$ cat config.mk
export PLATFORM = asap7
export DESIGN_NAME = bcd_convert_scheduler_flat
export DESIGN_NICKNAME = d
export VERILOG_FILES = /design/src/rtl/bcd_convert_scheduler_if.sv /design/src/rtl/bcd_convert_scheduler.sv /design/src/flat_wrapper.sv
export SDC_FILE = /design/constraint.sdc
export NUM_CORES = 1
export LEC_CHECK = 0
export BUFFER_PORTS_ARGS = -buffer_cell BUFx2_ASAP7_75t_R
export CAP_MARGIN = 40
export CORE_ASPECT_RATIO = 1.1
export CORE_MARGIN = 3
export CORE_UTILIZATION = 55
export CORNER = BC
export DETAILED_ROUTE_END_ITERATION = 7
export GPL_TIMING_DRIVEN = 0
export HOLD_SLACK_MARGIN = 15.0
export PLACE_DENSITY = 0.8
export SYNTH_ARGS = -nofsm -noshare
export SYNTH_HDL_FRONTEND = slang
export SYNTH_SLANG_ARGS = --single-unit
$ cat constraint.sdc
# times in ps, capacitances in fF
create_clock -name clk -period 210 [get_ports clk]
set_input_delay 21 -clock clk [delete_from_list [all_inputs] [get_ports clk]]
set_output_delay 21 -clock clk [all_outputs]
set_load 2 [all_outputs]
$ cat src/rtl/bcd_convert_scheduler_if.sv
// Request/result bundle for the BCD conversion scheduler.
// The master side issues requests and consumes results; the slave side is the scheduler.
interface bcd_convert_scheduler_if;
  logic [3:0]  req;
  logic [31:0] req_data;
  logic [3:0]  grant;
  logic        busy;
  logic        out_valid;
  logic        out_ready;
  logic [1:0]  out_id;
  logic [11:0] out_bcd;

  modport master (
    output req, req_data, out_ready,
    input  grant, busy, out_valid, out_id, out_bcd
  );

  modport slave (
    input  req, req_data, out_ready,
    output grant, busy, out_valid, out_id, out_bcd
  );
endinterface

$ cat src/rtl/bcd_convert_scheduler.sv
// Round-robin scheduler feeding one shared 8-bit binary to 3-digit BCD converter.
// A grant starts an 8-step double-dabble; the result is held until the consumer accepts it.
module bcd_convert_scheduler (
  input  logic                      clk,
  input  logic                      rst_n,
  bcd_convert_scheduler_if.slave    bus
);

  localparam int unsigned N_REQ = 4;
  localparam int unsigned OP_W  = 8;
  localparam int unsigned BCD_W = 12;
  localparam int unsigned ID_W  = 2;
  localparam int unsigned CNT_W = 4;

  localparam logic [1:0] S_IDLE = 2'd0;
  localparam logic [1:0] S_CONV = 2'd1;
  localparam logic [1:0] S_DONE = 2'd2;

  logic [1:0]       state_q,     state_d;
  logic [ID_W-1:0]  last_q,      last_d;
  logic [ID_W-1:0]  id_q,        id_d;
  logic [OP_W-1:0]  op_q,        op_d;
  logic [BCD_W-1:0] dig_q,       dig_d;
  logic [CNT_W-1:0] cnt_q,       cnt_d;
  logic [BCD_W-1:0] out_bcd_q,   out_bcd_d;
  logic             out_valid_q, out_valid_d;
  logic             busy_q,      busy_d;

  logic             win_found;
  logic [ID_W-1:0]  win_id;
  logic [ID_W-1:0]  idx;
  logic [BCD_W-1:0] adj;
  logic [BCD_W-1:0] dig_step;
  logic [OP_W-1:0]  op_step;
  logic [N_REQ-1:0] grant_c;

  // Round-robin pick: scan starting just after the last granted requester.
  always_comb begin : arb
    win_found = 1'b0;
    win_id    = '0;
    idx       = '0;
    for (int i = 1; i <= int'(N_REQ); i++) begin
      idx = ID_W'(last_q + ID_W'(i));
      if (!win_found && bus.req[idx]) begin
        win_found = 1'b1;
        win_id    = idx;
      end
    end
  end

  // One double-dabble step on {digits, operand}.
  always_comb begin : dabble
    adj = '0;
    for (int d = 0; d < 3; d++) begin
      adj[4*d +: 4] = (dig_q[4*d +: 4] > 4'd4) ? dig_q[4*d +: 4] + 4'd3 : dig_q[4*d +: 4];
    end
    dig_step = {adj[BCD_W-2:0], op_q[OP_W-1]};
    op_step  = {op_q[OP_W-2:0], 1'b0};
  end

  always_comb begin : next_state
    state_d   = state_q;
    last_d    = last_q;
    id_d      = id_q;
    op_d      = op_q;
    dig_d     = dig_q;
    cnt_d     = cnt_q;
    out_bcd_d = out_bcd_q;
    grant_c   = '0;

    case (state_q)
      S_IDLE: begin
        out_bcd_d = '0;
        if (win_found) begin
          grant_c = N_REQ'(1) << win_id;
          last_d  = win_id;
          id_d    = win_id;
          op_d    = bus.req_data[{win_id, 3'b000} +: OP_W];
          dig_d   = '0;
          cnt_d   = CNT_W'(OP_W);
          state_d = S_CONV;
        end
      end
      S_CONV: begin
        dig_d = dig_step;
        op_d  = op_step;
        cnt_d = cnt_q - CNT_W'(1);
        if (cnt_q == CNT_W'(1)) begin
          state_d   = S_DONE;
          out_bcd_d = dig_step;
        end
      end
      S_DONE: begin
        if (bus.out_ready) begin
          state_d   = S_IDLE;
          out_bcd_d = '0;
        end
      end
      default: begin
        state_d   = S_IDLE;
        out_bcd_d = '0;
      end
    endcase

    out_valid_d = (state_d == S_DONE);
    busy_d      = (state_d != S_IDLE);
  end

  always_ff @(posedge clk) begin
    if (!rst_n) begin
      state_q     <= S_IDLE;
      last_q      <= ID_W'(N_REQ - 1);
      id_q        <= '0;
      op_q        <= '0;
      dig_q       <= '0;
      cnt_q       <= '0;
      out_bcd_q   <= '0;
      out_valid_q <= 1'b0;
      busy_q      <= 1'b0;
    end else begin
      state_q     <= state_d;
      last_q      <= last_d;
      id_q        <= id_d;
      op_q        <= op_d;
      dig_q       <= dig_d;
      cnt_q       <= cnt_d;
      out_bcd_q   <= out_bcd_d;
      out_valid_q <= out_valid_d;
      busy_q      <= busy_d;
    end
  end

  // Grant is the same-cycle acknowledge of the operand capture; suppressed while in reset.
  assign bus.grant     = rst_n ? grant_c : '0;
  assign bus.busy      = busy_q;
  assign bus.out_valid = out_valid_q;
  assign bus.out_id    = id_q;
  assign bus.out_bcd   = out_bcd_q;

endmodule
$ cat src/flat_wrapper.sv
// flat-port wrapper written by rule: the top's interface ports become plain ports
module bcd_convert_scheduler_flat 
  (clk, rst_n, bus_req, bus_req_data, bus_out_ready, bus_grant, bus_busy, bus_out_valid, bus_out_id, bus_out_bcd);
  bcd_convert_scheduler_if bus_i ();
  input  logic clk;
  input  logic rst_n;
  input wire logic [$bits(bus_i.req)-1:0] bus_req;
  input wire logic [$bits(bus_i.req_data)-1:0] bus_req_data;
  input wire logic [$bits(bus_i.out_ready)-1:0] bus_out_ready;
  output wire logic [$bits(bus_i.grant)-1:0] bus_grant;
  output wire logic [$bits(bus_i.busy)-1:0] bus_busy;
  output wire logic [$bits(bus_i.out_valid)-1:0] bus_out_valid;
  output wire logic [$bits(bus_i.out_id)-1:0] bus_out_id;
  output wire logic [$bits(bus_i.out_bcd)-1:0] bus_out_bcd;
  assign bus_i.req = bus_req;
  assign bus_i.req_data = bus_req_data;
  assign bus_i.out_ready = bus_out_ready;
  assign bus_grant = bus_i.grant;
  assign bus_busy = bus_i.busy;
  assign bus_out_valid = bus_i.out_valid;
  assign bus_out_id = bus_i.out_id;
  assign bus_out_bcd = bus_i.out_bcd;
  bcd_convert_scheduler u_core (.clk(clk), .rst_n(rst_n), .bus(bus_i));
endmodule
==> flow_summary.yaml, run 1 <==
run_status:
  outcome: "finished with violations"
  violations: "negative setup slack"
place:
  port_buffers: 57
  gp_congestion: 0.568
  dp.cells: 437
  hpwl_um: 723
  dpl_worst_slack_ps: 5.66
power:
  switching_share: 0.329
  p_seq_frac: 0.458
  ir_drop_uv: 3170
  comb_power_share: 0.358
  p_int_uw: 545
  total_power_uw: 813
  leakage_uw: 0.0322
  p_sw_uw: 267
  power_density_mw_per_mm2: 16500
  clkPwrFrac: 0.184
clocking:
  cts_sinks: 43
  cts_tree: "built"
  htreeDepth: 2
  cts-root-buf: "BUFx2"
  cts_buffers: 5
  clock_latency_ps: 41
  clockBufferDepth: 2
  clkTransAtPathRegs_ps: 29
routing:
  postRouteWirelength_um: 946
  drc: 0
  wl_per_cell_um: 1.98
  vias: 3169
  drt_iter0_markers: 45
  wirelength_m2_um: 293
  drtPass1Iterations: 4
  ant_nets: 0
  viasPerCell: 6.64
  m3_length_um: 463
  wl_m4_um: 147
yosys:
  synthCells: 318
  ys_types: 29
  ys_seq_area_frac: 0.319
  syn_area_um2: 39.3
  yosys-top-cells-area: "DFFHQNx1 (32%), AND2x2 (7.1%), OA211x2 (6.8%), OA21x2 (5.7%), NAND2x1 (4.9%)"
  yosysTopAreaCell: "DFFHQNx1"
  ys_ff_latch: 43
  synth_area_per_cell_um2: 0.124
  synth_fp_nets: 357
  yosys_warnings: 1
  synthDominantCellAreaShare: 0.319
layout:
  area_growth_pct: 24.9
  drive_above_1_share: 0.518
  fin_cells: 477
  layout.nets: 453
  seqCellArea_um2: 12.5
  antenna_cells: 0
  fin_util: 0.735
  multi_input_area_um2: 24.2
  nFillCells: 362
timing:
  finalClockSkew_ps: 3.87
  clock.fmax_mhz: 4620
  fin_crit_ps: 216
  finalHoldViolCount: 0
  drv_slew: 0
  period_share: 1.03
  setup_violations: 4
  setup-tns-final_ps: -19.5
  layout_setup_ws_ps: -6.32
  rsz0062_at_grt: "true"
  slew-limit-headroom: 0.842
  worstMarginPinSlew_ps: 50.5
job:
  max_cap_violations: 0
critical_path:
  cp_slowest_cell: "DFFHQNx1"
  crit_fanout: 4
  critPathKind: "reg -> out"
  cpPeakStageDelay_ps: 47
  crit_chain: "BUFx3 > AOI221x1 > BUFx3 > OAI21x1 > AND3x1 > BUFx3"
  critPathRequiredTime_ps: 189
  critPathLaunchType: "flop"
  cp.arrival_ps: 195
  end_kind: "primary output"
  cp_common_cell: "BUFx3"
die:
  io_pins: 59
  fp-row-count: 31
  chipHeight_um: 14.9
  start_util: 0.588
  coreArea_um2: 66.9
  die-area_um2: 209
  chipWidth_um: 14.1
global_route:
  grt_max_degree: 14
  grt_overflow: 0
  grt_pass1_vias: 3110
  grt_first_pass_wirelength_um: 1480
  track_usage: 0.0540
hold_path:
  hp-class: "in -> reg"
## power groups by stage
stage          clock (uW)  combinational, uW  sequential, uW
2_1_floorplan           0                191             382
3_3_place_gp            0                241             384
3_5_place_dp            0                242             385
4_1_cts               150                283             372
5_1_grt               159                304             374
6_report              150                291             372
## timing repair
action	4_1_cts	5_1_grt
hold endpoints to repair	9	0
endpoints found under the setup margin	4	12
cloned	1	0
hold buffers	16	0
pin swaps	5	4
gates resized for setup	19	3
setup buffers	13	6
## cell usage after synthesis
cell type,number
OR2x2,2
AOI221x1,1
OAI22x1,7
OAI21x1,3
NAND2x1,22
AND2x2,32
AOI22x1,1
BUFx3,2
BUFx6f,1
OA31x2,8
OA21x2,22
AND4x1,18
OR4x1,8
AO21x1,14
AO221x1,2
AND3x2,1
BUFx2,18
OR3x1,3
DFFHQNx1,43
NOR2x1,20
AND3x1,17
INVx1,31
OA22x2,1
OA211x2,23
XNOR2x2,6
AOI211x1,1
AOI21x1,1
AO22x1,9
NOR3x1,1
## final cells by class
cell class / instances / area share
Multi-Input combinational cell: 224 / 0.492
Inverter: 31 / 0.0279
Clock buffer: 6 / 0.00890
Tap cell: 62 / 0.0368
Sequential cell: 43 / 0.255
Buffer: 19 / 0.0344
Clock inverter: 2 / 0.00297
Timing Repair Buffer: 90 / 0.142
## per-stage QoR
stage	instance area, um^2	hold WS [ps]
after floorplan	39.3	28.7
after global placement	45.3	50.1
after detailed placement	45.3	50.2
after CTS	48.7	17.1
after global routing	49.1	17.1
final	49.1	18.6
## routing by layer
metal | track usage | vias up
M7 | 0 | -
M6 | 0 | 0
M5 | 0.0212 | 2
M4 | 0.0422 | 32
M3 | 0.112 | 177
M2 | 0.0883 | 1641
M1 | - | 1317
## state kept, by name, indices dropped and copies added, names as in the netlist
name                  flops
u_core.cnt_q              4
u_core.last_q             2
u_core.bus.out_valid      1
u_core.state_q            1
u_core.op_q               8
u_core.bus.out_id         2
u_core.bus.out_bcd       12
u_core.bus.busy           1
u_core.dig_q             12
## cells by family (layout without fill, tap and decap cells)
logic type / Yosys count / after routing / synth area share
AOI/OAI and AO/OA: 93 / 93 / 0.293
DFF: 43 / 43 / 0.319
xor gates and xnor gates: 6 / 6 / 0.0245
buffers and inverters: 52 / 148 / 0.0760
and+or+nand+nor: 124 / 125 / 0.288
## layout by cell type (no fill, tap or decap), types with 3 or more instances in the layout
| cell type | Yosys | layout |
|---|---|---|
| OR4x1 | 8 | 8 |
| AO22x1 | 9 | 9 |
| BUFx2 | 18 | 86 |
| OAI21x1 | 3 | 3 |
| OR3x1 | 3 | 3 |
| AND3x1 | 17 | 17 |
| OA21x2 | 22 | 22 |
| DFFHQNx1 | 43 | 43 |
| OA211x2 | 23 | 23 |
| NOR2x1 | 20 | 20 |
| INVx1 | 31 | 30 |
| AND4x1 | 18 | 18 |
| NAND2x1 | 22 | 22 |
| XNOR2x2 | 6 | 6 |
| AND2x2 | 32 | 30 |
| BUFx3 | 2 | 24 |
| OAI22x1 | 7 | 7 |
| AO21x1 | 14 | 14 |
| BUFx6f | 1 | 5 |
| OA31x2 | 8 | 8 |
## worst max-delay path: cells and delay by family, from the launching register on
kind / cells / cell delay [ps]
AOI/OAI and AO/OA: 2 / 32
buffers and inverters: 3 / 52
DFF: 1 / 47
and+or+nand+nor: 1 / 21
## path summary, 6_finish.rpt
| check | startpoint | to | slack [ps] | cells past startpoint |
|---|---|---|---|---|
| worst max-delay path | u_core.last_q[0] | bus_grant[1] | -6 | 6 |
| worst min-delay path | rst_n | u_core.last_q[0] | 19 | 4 |
| worst max register to register | u_core.state_q[0] | u_core.bus.out_bcd[3] | 8 | 6 |
| worst min register to register | u_core.bus.out_id[0] | u_core.bus.out_id[0] | 53 | 2 |
(Power assumes the default switching activity.)
==> inputs of run 2 (changes only) <==
--- a/config.mk
+++ b/config.mk
@@ -7,14 +7,16 @@
 export LEC_CHECK = 0
 export BUFFER_PORTS_ARGS = -buffer_cell BUFx2_ASAP7_75t_R
 export CAP_MARGIN = 40
+export CELL_PAD_IN_SITES_DETAIL_PLACEMENT = 1
+export CELL_PAD_IN_SITES_GLOBAL_PLACEMENT = 1
 export CORE_ASPECT_RATIO = 1.1
 export CORE_MARGIN = 3
-export CORE_UTILIZATION = 55
+export CORE_UTILIZATION = 44
 export CORNER = BC
 export DETAILED_ROUTE_END_ITERATION = 7
 export GPL_TIMING_DRIVEN = 0
 export HOLD_SLACK_MARGIN = 15.0
-export PLACE_DENSITY = 0.8
+export PLACE_DENSITY_LB_ADDON = 0.1
 export SYNTH_ARGS = -nofsm -noshare
 export SYNTH_HDL_FRONTEND = slang
 export SYNTH_SLANG_ARGS = --single-unit
==> flow_summary.yaml, run 2 (synthesis results as in run 1) <==
clocking:
  cts_sinks: 43
  clkTransAtPathRegs_ps: 33
  clockBufferDepth: 2
  cts-root-buf: "BUFx2"
  cts_buffers: 5
  htreeDepth: 2
  cts_tree: "built"
  clock_latency_ps: 43
power:
  p_sw_uw: 264
  comb_power_share: 0.346
  p_seq_frac: 0.466
  p_int_uw: 536
  clkPwrFrac: 0.188
  ir_drop_uv: 3730
  power_density_mw_per_mm2: 16500
  switching_share: 0.330
  leakage_uw: 0.0315
critical_path:
  cp-startpoint: "u_core.last_q[1]"
  cp.arrival_ps: 197
  cp_common_cell: "BUFx3"
  r2r-start: "u_core.last_q[1]"
  r2r_cells: 8
  end_kind: "primary output"
  crit_chain: "INVx2 > AOI211x1 > BUFx3 > OAI21x1 > AND3x1 > BUFx3"
  crit_fanout: 9
  cpPeakStageDelay_ps: 51
  critPathKind: "reg -> out"
  rr_endpoint: "u_core.op_q[5]"
  cp_slowest_cell: "DFFHQNx1"
  reg2reg_setup_slack_ps: 5
  critPathRequiredTime_ps: 189
  critPathLaunchType: "flop"
routing:
  wl_per_cell_um: 2.06
  drc: 0
  drtPass1Iterations: 3
  drt_iter0_markers: 42
  vias: 3136
  ant_nets: 0
  viasPerCell: 6.59
  postRouteWirelength_um: 980
place:
  gp_congestion: 0.520
  dpl_worst_slack_ps: 1.35
  port_buffers: 57
  hpwl_um: 792
timing:
  finalClockSkew_ps: 5.74
  period_share: 1.04
  clock.fmax_mhz: 4580
  setup_violations: 4
  slew-limit-headroom: 0.844
  whs_ps: 15.5
  setup-tns-final_ps: -26.5
  drv_slew: 0
  rsz0062_at_grt: "true"
  fin_crit_ps: 218
  layout_setup_ws_ps: -8.27
  finalHoldViolCount: 0
  worstMarginPinSlew_ps: 49.8
global_route:
  grt_pass1_vias: 3160
  grt_first_pass_wirelength_um: 1530
  grt_overflow: 0
  track_usage: 0.0490
  grt_max_degree: 14
hold_path:
  hold_depth: 4
  hp-class: "in -> reg"
  min_to: "u_core.last_q[0]"
  min_from: "rst_n"
layout:
  layout_common_cells: "BUFx2 (84), DFFHQNx1 (43), AND2x2 (31)"
  area_growth_pct: 23.5
  layout.nets: 444
  drive_above_1_share: 0.510
  nFillCells: 663
  antenna_cells: 0
  final_common_cell: "BUFx2"
die:
  fp-row-count: 35
  chipWidth_um: 15.0
  chipHeight_um: 15.9
  io_pins: 59
  start_util: 0.464
  die-area_um2: 239
  coreArea_um2: 84.7
run_status:
  outcome: "finished with violations"
  violations: "negative setup slack"
job:
  max_cap_violations: 0
## run 2: changes by cell type in the layout (fill, tap and decap cells not counted), sizes merged
cell,delta
BUF,-8
NAND2,-1
## run 2: cell type report
cell class                 instances  area [um^2]  area share
clock inverter                     2        0.146     0.00300
tap                               70         2.04      0.0420
timing repair buffer              82         6.28       0.129
clock buffer                       6        0.437     0.00901
inverter                          31         1.37      0.0282
buffer                            19         1.71      0.0351
multi-input combinational        223         24.0       0.495
sequential                        43         12.5       0.258
## run 2: repair_timing
action,in CTS,in global routing
endpoints found under the setup margin,4,12
hold buffers,16,0
pin swaps,8,2
gates resized for setup,17,3
setup buffers,9,0
hold endpoints to repair,9,0
## run 2: routing by layer
layer	vias to the layer above	wire length, um	global-route usage
M7	-	0	0
M6	0	0	0
M5	0	61	0.0214
M4	28	115	0.0295
M3	121	477	0.104
M2	1689	325	0.0837
M1	1298	-	-
## run 2: worst max-delay path by stage
stage,cells past startpoint,endpoint,slack [ps]
finish,6,bus_grant[1],-8
global route,6,bus_grant[1],-16
detailed placement,6,bus_grant[0],1
global placement,6,bus_grant[0],3
CTS,5,bus_grant[3],-10
floorplan,6,u_core.op_q[0],25
## run 2: critical path: cells and delay by family, from the launching register on
kind / cells / cell delay (ps)
AND/OR/NAND/NOR: 1 / 21
buffers and inverters: 3 / 53
flip-flops: 1 / 51
AO/OA/AOI/OAI: 2 / 29
## run 2: metrics by stage
step / cell area, um^2 / total power (uW) / utilization / std cells
6_report: 48.6 / 800 / 0.573 / 476
3_5_place_dp: 45.5 / 630 / 0.538 / 445
3_3_place_gp: 45.5 / 628 / 0.538 / 445
5_1_grt: 48.6 / 826 / 0.573 / 476
2_1_floorplan: 39.3 / 573 / - / 318
4_1_cts: 48.5 / 803 / 0.572 / 476
## run 2: power groups by stage
stage	sequential [uW]	combinational (uW)	clock (uW)
after detailed placement	384	245	0
final	372	277	150
after global placement	384	244	0
after floorplan	382	191	0
after global routing	374	291	160
after CTS	373	278	152
==> inputs of run 3 (changes only) <==
--- a/config.mk
+++ b/config.mk
@@ -9,7 +9,7 @@
 export CAP_MARGIN = 40
 export CELL_PAD_IN_SITES_DETAIL_PLACEMENT = 1
 export CELL_PAD_IN_SITES_GLOBAL_PLACEMENT = 1
-export CORE_ASPECT_RATIO = 1.1
+export CORE_ASPECT_RATIO = 0.8
 export CORE_MARGIN = 3
 export CORE_UTILIZATION = 44
 export CORNER = BC
==> flow_summary.yaml, run 3 (synthesis results as in run 1) <==
global_route:
  grt_pass1_vias: 3192
  track_usage: 0.0520
  grt_max_degree: 16
  grt_first_pass_wirelength_um: 1620
  grt_overflow: 0
power:
  ir_drop_uv: 8430
  leakage_uw: 0.0322
  power_density_mw_per_mm2: 17300
critical_path:
  critPathLaunchType: "flop"
  cp_common_cell: "BUFx3"
  crit_chain: "BUFx3 > AOI221x1 > BUFx3 > OAI21x1 > AND3x1 > BUFx3"
  critPathKind: "reg -> out"
  critPathRequiredTime_ps: 189
  cpPeakStageDelay_ps: 51
  crit_fanout: 4
  cp_slowest_cell: "DFFHQNx1"
  end_kind: "primary output"
  cp.arrival_ps: 197
clocking:
  cts-root-buf: "BUFx2"
  cts_sinks: 43
  cts_buffers: 5
  cts_tree: "built"
  clockBufferDepth: 2
  clock_latency_ps: 42
  htreeDepth: 2
  clkTransAtPathRegs_ps: 31
hold_path:
  hp-class: "in -> reg"
die:
  start_util: 0.461
  io_pins: 59
  chipWidth_um: 16.6
  die-area_um2: 240
  fp-row-count: 30
  coreArea_um2: 85.3
  chipHeight_um: 14.5
place:
  dpl_cell_area_um2: 45.2
  port_buffers: 57
  hpwl_um: 798
  gp_congestion: 0.535
routing:
  wl_per_cell_um: 2.24
  viasPerCell: 6.99
  drtPass1Iterations: 2
  vias: 3291
  drc: 0
  drt_iter0_markers: 82
  postRouteWirelength_um: 1050
  ant_nets: 0
run_status:
  violations: "negative setup slack"
  outcome: "finished with violations"
timing:
  drv_slew: 0
  setup_violations: 4
  setup-tns-final_ps: -28.7
  clock.fmax_mhz: 4580
  slew-limit-headroom: 0.850
  period_share: 1.04
  rsz0062_at_grt: "true"
  layout_setup_ws_ps: -8.29
  fin_crit_ps: 218
  finalClockSkew_ps: 4.64
  finalHoldViolCount: 0
  worstMarginPinSlew_ps: 48.0
layout:
  final_cell_area_um2: 49.0
  drive_above_1_share: 0.518
  area_growth_pct: 24.7
  nFillCells: 660
  antenna_cells: 0
  layout.nets: 449
  layout_common_cells: "BUFx2 (84), DFFHQNx1 (43), INVx1 (30), AND2x2 (30), OA211x2 (23)"
  final_common_cell: "BUFx2"
job:
  max_cap_violations: 0
-- run 3: worst paths after layout --
kind,startpoint,endpoint,slack [ps],depth (start not counted)
worst max-delay path,u_core.last_q[1],bus_grant[1],-8,6
worst min-delay path,rst_n,u_core.last_q[0],18,4
worst max register to register,u_core.last_q[1],u_core.op_q[6],7,9
worst min register to register,u_core.bus.out_id[0],u_core.bus.out_id[0],53,2
-- run 3: timing repair --
action | in CTS | in global routing
gates cloned | 1 | 0
setup endpoints to repair | 4 | 7
setup buffers | 11 | 3
gates resized for setup | 22 | 2
endpoints found under the hold margin | 9 | 0
pin swaps | 6 | 3
hold buffers | 16 | 0
-- run 3: final cells by class --
class | instances | area, um^2 | area share
tap | 60 | 1.75 | 0.0357
buffer | 19 | 1.72 | 0.0351
clock buffer | 6 | 0.598 | 0.0122
multi-input combinational | 224 | 24.3 | 0.495
timing repair buffer | 86 | 6.63 | 0.135
sequential | 43 | 12.5 | 0.256
clock inverter | 2 | 0.175 | 0.00357
inverter | 31 | 1.37 | 0.0279
-- run 3: worst max-delay path, delay by kind of cell (launching register included) --
family	cells	cell delay, ps
flip-flops	1	51
AO/OA/AOI/OAI	2	30
buffers and inverters	3	52
AND/OR/NAND/NOR	1	21
-- run 3: per-stage QoR --
stage          hold WS (ps)  cells  setup WS, ps   util  total power, uW
3_3_place_gp           52.1    435          2.82  0.530              630
5_1_grt                17.8    471         -17.5  0.575              874
2_1_floorplan          28.7    318          25.3      -              573
6_report               17.6    471         -8.29  0.575              847
4_1_cts                17.3    469         -10.3  0.572              845
3_5_place_dp           51.6    435          4.09  0.530              632
-- run 3: report_power, final --
| group | internal, uW | leakage, uW | switching, uW |
|---|---|---|---|
| Clock | 72.0 | 0.000576 | 111 |
| Sequential | 348 | 0.00694 | 24.1 |
| Combinational | 150 | 0.0247 | 141 |
-- run 3: metal layers --
| metal | track usage | up-vias | wire length, um | part of all wire |
|---|---|---|---|---|
| M6 | 0 | 0 | 0 | 0 |
| M5 | 0.0229 | 0 | 70 | 0.066 |
| M2 | 0.119 | 1743 | 453 | 0.43 |
| M1 | - | 1310 | - | - |
| M3 | 0.0891 | 186 | 425 | 0.40 |
| M4 | 0.0230 | 52 | 104 | 0.099 |
| M7 | 0 | - | 0 | 0 |
